--- src/rtl/id_ex_pipe_reg.sv ---
// ID/EX pipeline register with stall/flush control for the hazard unit,
// a saturating bubble counter for performance debug, and load-in-EX status.
module id_ex_pipe_reg #(
  parameter int XLEN  = 32,
  parameter int CNT_W = 16
) (
  input  logic             clk,
  input  logic             rst,
  input  logic             stall,
  input  logic             flush,
  input  logic             valid_d,
  input  logic             reg_write_d,
  input  logic             alu_src_d,
  input  logic             mem_write_d,
  input  logic [1:0]       result_src_d,
  input  logic [2:0]       alu_control_d,
  input  logic             lui_d,
  input  logic             jump_d,
  input  logic             jalr_d,
  input  logic             branch_d,
  input  logic [2:0]       funct3_d,
  input  logic [XLEN-1:0]  rd1_d,
  input  logic [XLEN-1:0]  rd2_d,
  input  logic [XLEN-1:0]  pc_d,
  input  logic [XLEN-1:0]  pc_plus4_d,
  input  logic [XLEN-1:0]  imm_ext_d,
  input  logic [4:0]       rs1_d,
  input  logic [4:0]       rs2_d,
  input  logic [4:0]       rd_d,
  output logic             valid_e,
  output logic             reg_write_e,
  output logic             alu_src_e,
  output logic             mem_write_e,
  output logic [1:0]       result_src_e,
  output logic [2:0]       alu_control_e,
  output logic             lui_e,
  output logic             jump_e,
  output logic             jalr_e,
  output logic             branch_e,
  output logic [2:0]       funct3_e,
  output logic [XLEN-1:0]  rd1_e,
  output logic [XLEN-1:0]  rd2_e,
  output logic [XLEN-1:0]  pc_e,
  output logic [XLEN-1:0]  pc_plus4_e,
  output logic [XLEN-1:0]  imm_ext_e,
  output logic [4:0]       rs1_e,
  output logic [4:0]       rs2_e,
  output logic [4:0]       rd_e,
  output logic             load_e,
  output logic [CNT_W-1:0] bubble_count
);

  logic             valid_reg,       valid_next;
  logic             reg_write_reg,   reg_write_next;
  logic             alu_src_reg,     alu_src_next;
  logic             mem_write_reg,   mem_write_next;
  logic [1:0]       result_src_reg,  result_src_next;
  logic [2:0]       alu_control_reg, alu_control_next;
  logic             lui_reg,         lui_next;
  logic             jump_reg,        jump_next;
  logic             jalr_reg,        jalr_next;
  logic             branch_reg,      branch_next;
  logic [2:0]       funct3_reg,      funct3_next;
  logic [XLEN-1:0]  rd1_reg,         rd1_next;
  logic [XLEN-1:0]  rd2_reg,         rd2_next;
  logic [XLEN-1:0]  pc_reg,          pc_next;
  logic [XLEN-1:0]  pc_plus4_reg,    pc_plus4_next;
  logic [XLEN-1:0]  imm_ext_reg,     imm_ext_next;
  logic [4:0]       rs1_reg,         rs1_next;
  logic [4:0]       rs2_reg,         rs2_next;
  logic [4:0]       rd_reg,          rd_next;
  logic [CNT_W-1:0] count_reg,       count_next;
  logic             bubble_inc;

  // Next-state selection: flush inserts an all-zero NOP, stall holds, else capture qualified inputs
  always_comb begin
    valid_next       = valid_reg;
    reg_write_next   = reg_write_reg;
    alu_src_next     = alu_src_reg;
    mem_write_next   = mem_write_reg;
    result_src_next  = result_src_reg;
    alu_control_next = alu_control_reg;
    lui_next         = lui_reg;
    jump_next        = jump_reg;
    jalr_next        = jalr_reg;
    branch_next      = branch_reg;
    funct3_next      = funct3_reg;
    rd1_next         = rd1_reg;
    rd2_next         = rd2_reg;
    pc_next          = pc_reg;
    pc_plus4_next    = pc_plus4_reg;
    imm_ext_next     = imm_ext_reg;
    rs1_next         = rs1_reg;
    rs2_next         = rs2_reg;
    rd_next          = rd_reg;
    bubble_inc       = 1'b0;

    if (flush) begin
      // Flush overrides stall; data fields are zeroed too so the bubble is canonical
      valid_next       = 1'b0;
      reg_write_next   = 1'b0;
      alu_src_next     = 1'b0;
      mem_write_next   = 1'b0;
      result_src_next  = 2'b00;
      alu_control_next = 3'b000;
      lui_next         = 1'b0;
      jump_next        = 1'b0;
      jalr_next        = 1'b0;
      branch_next      = 1'b0;
      funct3_next      = 3'b000;
      rd1_next         = '0;
      rd2_next         = '0;
      pc_next          = '0;
      pc_plus4_next    = '0;
      imm_ext_next     = '0;
      rs1_next         = 5'd0;
      rs2_next         = 5'd0;
      rd_next          = 5'd0;
      bubble_inc       = 1'b1;
    end else if (!stall) begin
      valid_next       = valid_d;
      // Writes to x0 are dropped here so forwarding never sees them as producers
      reg_write_next   = reg_write_d & valid_d & (rd_d != 5'd0);
      alu_src_next     = alu_src_d;
      mem_write_next   = mem_write_d & valid_d;
      result_src_next  = result_src_d;
      alu_control_next = alu_control_d;
      lui_next         = lui_d;
      jump_next        = jump_d & valid_d;
      jalr_next        = jalr_d & valid_d;
      branch_next      = branch_d & valid_d;
      funct3_next      = funct3_d;
      rd1_next         = rd1_d;
      rd2_next         = rd2_d;
      pc_next          = pc_d;
      pc_plus4_next    = pc_plus4_d;
      imm_ext_next     = imm_ext_d;
      rs1_next         = rs1_d;
      rs2_next         = rs2_d;
      rd_next          = rd_d;
      // An empty decode slot moving into EX is also a bubble
      bubble_inc       = ~valid_d;
    end

    count_next = count_reg;
    if (bubble_inc && (count_reg != {CNT_W{1'b1}}))
      count_next = count_reg + CNT_W'(1);
  end

  // State register with synchronous reset to the all-zero NOP
  always_ff @(posedge clk) begin
    if (rst) begin
      valid_reg       <= 1'b0;
      reg_write_reg   <= 1'b0;
      alu_src_reg     <= 1'b0;
      mem_write_reg   <= 1'b0;
      result_src_reg  <= 2'b00;
      alu_control_reg <= 3'b000;
      lui_reg         <= 1'b0;
      jump_reg        <= 1'b0;
      jalr_reg        <= 1'b0;
      branch_reg      <= 1'b0;
      funct3_reg      <= 3'b000;
      rd1_reg         <= '0;
      rd2_reg         <= '0;
      pc_reg          <= '0;
      pc_plus4_reg    <= '0;
      imm_ext_reg     <= '0;
      rs1_reg         <= 5'd0;
      rs2_reg         <= 5'd0;
      rd_reg          <= 5'd0;
      count_reg       <= '0;
    end else begin
      valid_reg       <= valid_next;
      reg_write_reg   <= reg_write_next;
      alu_src_reg     <= alu_src_next;
      mem_write_reg   <= mem_write_next;
      result_src_reg  <= result_src_next;
      alu_control_reg <= alu_control_next;
      lui_reg         <= lui_next;
      jump_reg        <= jump_next;
      jalr_reg        <= jalr_next;
      branch_reg      <= branch_next;
      funct3_reg      <= funct3_next;
      rd1_reg         <= rd1_next;
      rd2_reg         <= rd2_next;
      pc_reg          <= pc_next;
      pc_plus4_reg    <= pc_plus4_next;
      imm_ext_reg     <= imm_ext_next;
      rs1_reg         <= rs1_next;
      rs2_reg         <= rs2_next;
      rd_reg          <= rd_next;
      count_reg       <= count_next;
    end
  end

  assign valid_e       = valid_reg;
  assign reg_write_e   = reg_write_reg;
  assign alu_src_e     = alu_src_reg;
  assign mem_write_e   = mem_write_reg;
  assign result_src_e  = result_src_reg;
  assign alu_control_e = alu_control_reg;
  assign lui_e         = lui_reg;
  assign jump_e        = jump_reg;
  assign jalr_e        = jalr_reg;
  assign branch_e      = branch_reg;
  assign funct3_e      = funct3_reg;
  assign rd1_e         = rd1_reg;
  assign rd2_e         = rd2_reg;
  assign pc_e          = pc_reg;
  assign pc_plus4_e    = pc_plus4_reg;
  assign imm_ext_e     = imm_ext_reg;
  assign rs1_e         = rs1_reg;
  assign rs2_e         = rs2_reg;
  assign rd_e          = rd_reg;
  assign bubble_count  = count_reg;

  // Load-in-EX flag for load-use detection, derived only from registered state
  assign load_e = valid_reg & (result_src_reg == 2'b01);

endmodule
--- config.mk ---
export PLATFORM = asap7
export DESIGN_NAME = id_ex_pipe_reg
export DESIGN_NICKNAME = d
export VERILOG_FILES = /design/src/rtl/id_ex_pipe_reg.sv
export SDC_FILE = /design/constraint.sdc
export NUM_CORES = 1
export LEC_CHECK = 0
export BUFFER_PORTS_ARGS = -buffer_cell BUFx4_ASAP7_75t_R
export CAP_MARGIN = 20
export CORE_AREA = 1 1 18.5 18.7
export CORNER = BC
export DETAILED_ROUTE_END_ITERATION = 7
export DIE_AREA = 0 0 19.5 19.7
export HOLD_SLACK_MARGIN = 5.0
export PLACE_DENSITY = 0.68
export RECOVER_POWER = 25
export SLEW_MARGIN = 20
export SYNTH_ARGS = -nofsm -noshare
export SYNTH_HDL_FRONTEND = slang
export SYNTH_SLANG_ARGS = --single-unit
--- constraint.sdc ---
# times in ps, capacitances in fF
create_clock -name clk -period 360 [get_ports clk]
set_input_delay 18 -clock clk [delete_from_list [all_inputs] [get_ports clk]]
set_output_delay 18 -clock clk [all_outputs]
set_load 0.5 [all_outputs]
**After elaboration in Yosys (flattened, before gate mapping)**

Cells that the tools add are included.

- Reduce and logical (&&, ||, !) cells: 3
- Bitwise logic cells: 8
- Add/sub/neg operators: 1
- Multipliers: 0
- Order comparisons: 0
- Shifts and indexed selects: 0
- Div/mod/pow operators: 0
- Mux-type cells: 2
- Equality and inequality tests: 2

Operator list:

| cell | count |
|---|---|
| $add 16x1->16 const B | 1 |
| $ne 16x16->1 const B | 1 |
| $and 1x1->1 | 7 |
| $reduce_bool 5->1 | 1 |
| $eq 2x1->1 const B | 1 |
| $mux 1 | 2 |
| $reduce_or 2->1 | 1 |
| $logic_and 1x1->1 | 1 |
| $not 1->1 | 1 |

- RAM bits: 0
- Flip-flop bits (word level): 207
- Bits in read-only memories: 0
- Memories: 0
- Latch bits: 0

**Depth between registers and ports, before layout**

Gate-level depths: netlist (run 1).

- Depth in word-level cells: 4
- Depth in mapped cells: 7
- Mapped depth without buffers: 5

**Least setup slack after synthesis (run 1)**

OpenSTA, ideal clock, no wires.

- Path type: flip-flop to flip-flop
- Start point: register count_reg[0] (netlist: bubble_count[0])
- End point: register count_reg[11] (netlist: bubble_count[11])
- Period minus slack after synthesis: 201.5 ps
- Arrival: 186.3 ps
- Path buffers: 1
- Setup slack: 158.5 ps
- Library setup time: 15.2 ps
- Cell stages (with the launch flop): 7
- Required time: 344.8 ps
- Cells stage by stage: DFFHQNx1 > BUFx6f > OR4x2 > OR3x4 > OR4x1 > OAI21x1 > OA211x2

- Cells in the longest elaborated chain, start to end: 2

Ends and longest elaborated chain:

| what | RTL line | RTL |
|---|---|---|
| start, declared | 72 | `logic [CNT_W-1:0] count_reg, count_next;` |
| start signal, assigned | 193 | `count_reg <= count_next;` |
| branches (longest 2 deep; another with $add 16x1->16) | - |  |

Several ways; the timed one is not identified.
A chain may end at the register's enable or synchronous reset.

**Worst setup path after layout (run 1)**

- Start point: input port rst
- End point: register rs1_reg[1] (netlist: rs1_e[1])

- Cells in the longest elaborated chain, start to end: 1

Ends and longest elaborated chain:

| what | RTL line | RTL |
|---|---|---|
| start, declared | 8 | `input logic rst,` |
| $reduce_or 2->1 (no line) | - |  |
| end signal, assigned | 190 | `rs1_reg <= rs1_next;` |
| end, declared | 69 | `logic [4:0] rs1_reg, rs1_next;` |

Every way passes these cells.

==> metrics.md, run 1 <==
| Metric | Value |
|---|---|
| Status | complete, no violations |
| DIE HEIGHT | 19.7 µm |
| Path class of the lowest-slack min-delay path | input port to register |
| Number of setup violations in the final report | 0 |
| Total routed wire length on the M2 layer | 1.24 mm |
| Aggregate global routing overflow | 0 |
| Leading cell types in the layout, fill and taps excluded | 409 x BUFx2_ASAP7_75t_R, 405 x BUFx4_ASAP7_75t_R, 209 x INVx1_ASAP7_75t_R |
| Global-route wire length before repair | 5.45 mm |
| Maximum number of pins on one net before global-route repair | 87 |
| H-tree levels | 1 |
| Antenna diode instance count | 0 |
| Worst rel slew slack | 0.202 |
| Post-CTS setup buffer count | 0 |
| Power Total | 2.04 mW |
| Hold-fix buffers at CTS | 291 |
| WL per Instance | 1.97 µm |
| Compound-gate portion of the synthesized area | 0.207 |
| XOR/XNOR share of the synthesized area | 0.00533 |
| Amount of wire on M4 after detailed routing | 416 µm |
| Width of the chip | 19.5 µm |
| Commonest non-fill, non-tap cell in the layout | BUFx2_ASAP7_75t_R |
| Max Clk Rate | 4.22 GHz |
| Time the worst path needs with I/O delays and setup | 237 ps |
| Max-slew violation total from the final report | 0 |
| TritonCTS clock tree | built |
| Post-route clock skew | 2.49 ps |
| Growth of design area from synthesis to finish | 63.1% |
| Worst setup slack for register-to-register paths | 136 ps |
| Final count of hold timing violations | 0 |
| Startpoint of the worst register-to-register path | bubble_count[0]$_SDFFE_PP0P_ |
| Count of state elements after synthesis | 207 |
| Length of the first detailed-routing pass in iterations | 4 |
| Critical path's top delay family | buffers and inverters |
| Number of buffers and inverters on the critical path | 5 |
| Sink count of the clock tree | 207 |
| DRC violations left | 0 |
| Fraction of layout cells with a size suffix above 1 | 0.733 |
| Min-Delay Endpoint | rd1_e[12]$_SDFFE_PP0N_ |
| Path depth of the worst reg2reg path | 6 |
| Initial Util | 0.393 |
| Least-Margin Pin Slew | 255 ps |
| Post-Syn Area per Cell | 0.130 µm² |
| Area occupied by multi-input gates | 46.0 µm² |
| Area share of fa/ha/maj cells after synthesis | 0 |
| Vias post-DR | 11400 |
| Most used cell along the critical path | BUFx2_ASAP7_75t_R |
| Aggregate routed wire length | 3.64 mm |
| CP startpoint kind | input port |
| Number of clock buffers inserted by TritonCTS | 25 |
| Violation count after the first detailed-routing iteration | 333 |
| Clock latency at the later pin of the worst-skew pair | 71 ps |
| Launch point of the worst hold path | stall |
| Number of I/O pins | 403 |
| Antenna violation net count after detailed routing | 0 |
| Gate count after technology mapping | 927 |
| Maxcap violations | 0 |
| CTS Buffer Depth | 3 |
| Syn Std Cell Area | 120 µm² |
| Simple-gate share of the synthesized area | 0.170 |
| Sequential share of the synthesized area | 0.501 |
| Worst hold path cell count | 3 |
| Resized Gates After CTS | 0 |
| Crit-path slowest cell | NOR2x1_ASAP7_75t_R |
| CTS Root Cell | BUFx4_ASAP7_75t_R |
| Category of the worst setup path capture point | register |
| Overall Global Routing Usage | 0.109 |
| Yosys warning total | 1 |
| NumNets Final | 1894 |
| Top routing layer used | M5 |
| Worst-path fanout max | 55 |
| Reg-to-reg endpoint | bubble_count[5]$_SDFFE_PP0P_ |
| Syn_nets | 1122 |
| Count of port buffers added during placement | 402 |
| Highest cell delay on the worst timing path | 92 ps |
| Number of placement rows | 65 |
| Hold_ws | 10.5 ps |
| Via-to-Cell Ratio | 6.19 |
| Cell chain of the critical path | BUFx2 -> BUFx2 -> BUFx2 -> BUFx4 -> NOR2x1 -> BUFx2 -> OA211x2 |
| Distinct cell type count after synthesis | 25 |
| Required time of the critical path | 426 ps |
| Setup repair after global routing missed its margin | false |
| HPWL reported at the end of detailed placement | 2.37 mm |
| Arrival time worst endpoint | 303 ps |
| Count of filler cells inserted in the layout | 1400 |
| Routability congestion estimate | 0.566 |
| Critical path class | input port to register |
| Final period utilization | 0.659 |
| P_leak | 137 nW |
| Number of global-route vias before repair | 10600 |
| Power per cell area | 10400 mW/mm² |
| Post-CTS clock slew at the launch and capture registers of the worst setup and hold paths | 12 ps |
| Worst VDD drop | 2820 µV |
| Floorplan Core Area | 306 µm² |
| FF/Latch Area | 60.4 µm² |
| Main combinational cell family by area after synthesis | compound AO/OA/AOI/OAI gates |
| Setup TNS | 0 ps |
| Sum of M3 wire segment lengths after detailed routing | 1.67 mm |
| Full die area | 384 µm² |
==> registers in the layout (all words and copies together), names as in the netlist, 2 cells and up <==
| name | flops |
|---|---|
| imm_ext_e | 32 |
| pc_e | 32 |
| pc_plus4_e | 32 |
| rd1_e | 32 |
| rd2_e | 32 |
| bubble_count | 16 |
| rd_e | 5 |
| rs1_e | 5 |
| rs2_e | 5 |
| alu_control_e | 3 |
| funct3_e | 3 |
| result_src_e | 2 |
==> report_power, final <==
part	switching (mW)	internal (mW)
registers	0.0114	0.908
logic	0.126	0.270
clock network	0.318	0.404
total	0.456	1.58
==> cell usage after synthesis, drive strengths merged <==
cell type / number / area, µm²
AO32: 2 / 0.233
BUF: 65 / 4.88
OAI22: 1 / 0.146
AND2: 10 / 0.875
AO22: 4 / 0.525
INV: 210 / 9.19
DFFHQN: 207 / 60.4
NOR2: 5 / 0.437
NOR3: 2 / 0.321
AOI21: 4 / 0.467
OR4: 8 / 0.860
OR5: 4 / 0.467
OAI21: 9 / 1.05
AND3: 3 / 0.262
XNOR2: 4 / 0.642
OR3: 5 / 0.496
OA211: 190 / 22.2
OR2: 190 / 16.7
OA21: 3 / 0.306
NAND2: 1 / 0.0875
==> tightest hold or removal path, cell delays in order <==
cell,delay (ps)
BUFx4_ASAP7_75t_R,28
OR2x2_ASAP7_75t_R,21
OA211x2_ASAP7_75t_R,24
==> worst max-delay path by stage <==
stage	start	end	slack (ps)	cells after the start
detailed placement	bubble_count[0]$_SDFFE_PP0P_	bubble_count[3]$_SDFFE_PP0P_	136	5
global route	rst	imm_ext_e[21]$_SDFFE_PP0N_	120	7
floorplan	bubble_count[0]$_SDFFE_PP0P_	bubble_count[11]$_SDFFE_PP0P_	158	6
global placement	bubble_count[0]$_SDFFE_PP0P_	bubble_count[2]$_SDFFE_PP0P_	139	5
CTS	bubble_count[0]$_SDFFE_PP0P_	bubble_count[5]$_SDFFE_PP0P_	138	6
finish	rst	rs1_e[1]$_SDFFE_PP0N_	123	7
==> cell families after synthesis <==
group	count (synthesis)
and+or+nand+nor	228
AOI/OAI and AO/OA	213
DFF	207
xor gates and xnor gates	4
buffers and inverters	275
==> cell type report <==
cell class,count,area share
Tap cell,130,0.0193
Clock buffer,43,0.0306
Timing Repair Buffer,810,0.361
Clock inverter,1,0.000519
Multi-Input combinational cell,445,0.234
Inverter,210,0.0469
Sequential cell,207,0.307
==> metal layers <==
metal | track usage | up-vias
M4 | 0.0499 | 289
M3 | 0.207 | 809
M1 | - | 4515
M6 | 0 | 0
M7 | 0 | -
M5 | 0.0610 | 0
M2 | 0.221 | 5821
==> stage by stage <==
stage               worst slack, ps  cells  instance area (µm²)  utilization
finish                          123   1846                  196        0.642
global route                    120   1846                  196        0.642
global placement                139   1405                  162        0.528
CTS                             138   1740                  189        0.617
detailed placement              136   1405                  162        0.528
floorplan                       158    927                  120            -
Note: power is estimated with default switching activity, not from simulation.
==> inputs of run 2 (changes only) <==
==> constraint.sdc (replaced) <==
# times in ps, capacitances in fF
create_clock -name clk -period 230 [get_ports clk]
set_input_delay 11.5 -clock clk [delete_from_list [all_inputs] [get_ports clk]]
set_output_delay 11.5 -clock clk [all_outputs]
set_load 0.5 [all_outputs]
==> metrics.md, run 2 (synthesized netlist as in run 1, its figures left out) <==
| Metric | Value |
|---|---|
| Crit-path slowest cell | DFFHQNx1_ASAP7_75t_R |
| Aggregate routed wire length | 3.91 mm (+7.3%) |
| Number of placement rows | 65 (unchanged) |
| Via-to-Cell Ratio | 6.11 (-1.4%) |
| Number of setup violations in the final report | 0 (unchanged) |
| P_leak | 148 nW (+8.3%) |
| Clock latency at the later pin of the worst-skew pair | 72 ps (about the same) |
| Violation count after the first detailed-routing iteration | 289 (-13%) |
| Resized Gates After CTS | 0 (unchanged) |
| Required time of the critical path | 297 ps (-128 ps) |
| Final period utilization | 0.937 |
| Floorplan Core Area | 306 µm² (unchanged) |
| Number of buffers and inverters on the critical path | 1 (-4) |
| Worst slack after detailed placement | 17.6 ps (-118 ps) |
| Post-route clock skew | 2.90 ps (+0.413 ps) |
| Global-route wire length before repair | 5.39 mm (-1.1%) |
| Number of global-route vias before repair | 10500 (-1.0%) |
| Max-slew violation total from the final report | 0 (unchanged) |
| Vias post-DR | 12400 (+8.2%) |
| Aggregate global routing overflow | 0 (unchanged) |
| Path class of the lowest-slack min-delay path | input port to register |
| Count of port buffers added during placement | 402 (unchanged) |
| DIE HEIGHT | 19.7 µm (unchanged) |
| Antenna violation net count after detailed routing | 0 (unchanged) |
| Setup repair after global routing missed its margin | false |
| Width of the chip | 19.5 µm (unchanged) |
| Time the worst path needs with I/O delays and setup | 216 ps |
| Least-Margin Pin Slew | 226 ps (-29.0 ps) |
| WL per Instance | 1.93 µm (-2.2%) |
| Antenna diode instance count | 0 (unchanged) |
| Full die area | 384 µm² (unchanged) |
| Cell chain of the critical path | OR4x2 -> OR3x2 -> OAI22x1 -> OR3x1 -> AOI21x1 -> BUFx2 |
| CTS Root Cell | BUFx4_ASAP7_75t_R |
| Worst VDD drop | 4580 µV (+63%) |
| HPWL reported at the end of detailed placement | 2.38 mm (+0.31%) |
| Fraction of layout cells with a size suffix above 1 | 0.758 (+0.0254) |
| Share of power burned in registers | 0.464 (+0.013) |
| Critical path class | register to register |
| Category of the worst setup path capture point | register |
| Commonest non-fill, non-tap cell in the layout | BUFx2_ASAP7_75t_R |
| Fraction of power consumed by combinational cells | 0.224 (+0.029) |
| Overall Global Routing Usage | 0.108 (-0.000648) |
| DRC violations left | 0 (unchanged) |
| CTS Buffer Depth | 3 (unchanged) |
| Max Clk Rate | 4.64 GHz |
| Routability congestion estimate | 0.572 (+1.1%) |
| Leading cell types in the layout, fill and taps excluded | 594 x BUFx2_ASAP7_75t_R, 404 x BUFx4_ASAP7_75t_R, 209 x INVx1_ASAP7_75t_R |
| Internal | 2.40 mW (+52%) |
| Post-layout util | 0.684 (+0.0419) |
| Status | complete, no violations |
| CP startpoint kind | register |
| Number of I/O pins | 403 (unchanged) |
| Hold_ws | 7.96 ps (-2.54 ps) |
| Min setup slack post-route | 14.4 ps (-108 ps) |
| TritonCTS clock tree | built |
| Initial Util | 0.393 (unchanged) |
| Number of clock buffers inserted by TritonCTS | 25 (unchanged) |
| Power spent charging and discharging nets | 0.700 mW (+53%) |
| Length of the first detailed-routing pass in iterations | 5 (+1) |
| Critical path's top delay family | simple AND/OR/NAND/NOR gates |
| NumNets Final | 2086 (+10%) |
| Clock share of power | 0.312 (-0.042) |
| Worst rel slew slack | 0.293 (+0.0906) |
| Growth of design area from synthesis to finish | 73.8% |
| Setup TNS | 0 ps (unchanged) |
| Switching Share | 0.226 (+0.00185) |
| Post-CTS clock slew at the launch and capture registers of the worst setup and hold paths | 12 ps (about the same) |
| H-tree levels | 1 (unchanged) |
| Maximum number of pins on one net before global-route repair | 79 (-9.2%) |
| Arrival time worst endpoint | 283 ps (-20 ps) |
| Highest cell delay on the worst timing path | 46 ps (-45 ps) |
| Sink count of the clock tree | 207 (unchanged) |
| Final count of hold timing violations | 0 (unchanged) |
| Worst-path fanout max | 13 (-76%) |
| Power per cell area | 14800 mW/mm² (+43%) |
| Maxcap violations | 0 (unchanged) |
[run 2: cell types whose count changed in the layout (fill, tap and decap cells not counted)]
cell                change
BUFx4_ASAP7_75t_R       -1
BUFx2_ASAP7_75t_R     +185
BUFx4f_ASAP7_75t_R      -8
BUFx6f_ASAP7_75t_R      +3
BUFx3_ASAP7_75t_R       +2
BUFx12_ASAP7_75t_R      -1
[run 2: power by group through the flow]
stage	sequential (mW)	combinational (mW)	clock, mW
2_1_floorplan	1.48	0.233	0
3_3_place_gp	1.48	0.465	0
3_5_place_dp	1.48	0.465	0
4_1_cts	1.44	0.574	0.981
5_1_grt	1.44	0.721	1.02
6_report	1.44	0.693	0.968
[run 2: worst paths after layout]
path,startpoint,endpoint,slack (ps),depth (start not counted)
max,bubble_count[2]$_SDFFE_PP0P_,bubble_count[5]$_SDFFE_PP0P_,14,6
min,rd_d[1],rd_e[1]$_SDFFE_PP0N_,8,5
max reg2reg,bubble_count[2]$_SDFFE_PP0P_,bubble_count[5]$_SDFFE_PP0P_,14,6
min reg2reg,bubble_count[7]$_SDFFE_PP0P_,bubble_count[7]$_SDFFE_PP0P_,46,1
[run 2: final cells by class]
type / count / area [µm²]
inverter: 210 / 9.21
timing repair buffer: 1002 / 85.2
clock buffer: 31 / 4.64
tap: 130 / 3.79
multi-input combinational: 445 / 46.0
sequential: 207 / 60.4
clock inverter: 1 / 0.102
fill: 1363 / 96.8
[run 2: through the flow]
| stage | cell area [µm²] | cells | power (mW) |
|---|---|---|---|
| finish | 209 | 2026 | 3.10 |
| global route | 209 | 2026 | 3.18 |
| CTS | 188 | 1732 | 2.99 |
| detailed placement | 162 | 1409 | 1.94 |
| global placement | 162 | 1409 | 1.94 |
| floorplan | 120 | 927 | 1.71 |
[run 2: timing repair]
| item | in CTS | in global routing |
|---|---|---|
| hold buffers | 291 | 294 |
| endpoints found under the hold margin | 207 | 99 |
| setup buffers | 0 | 0 |
[run 2: worst min-delay path: cells and delay by family]
kind / cells / cell delay [ps]
buffers and inverters: 3 / 39
and+or+nand+nor: 1 / 12
AOI/OAI and AO/OA: 1 / 16
[run 2: per-layer routing]
layer	global-route usage	up-vias	routed length, µm
M7	0	-	0
M6	0	0	0
M5	0.0471	0	292
M4	0.0514	292	470
M3	0.213	874	1880
M2	0.221	6322	1270
M1	-	4887	-
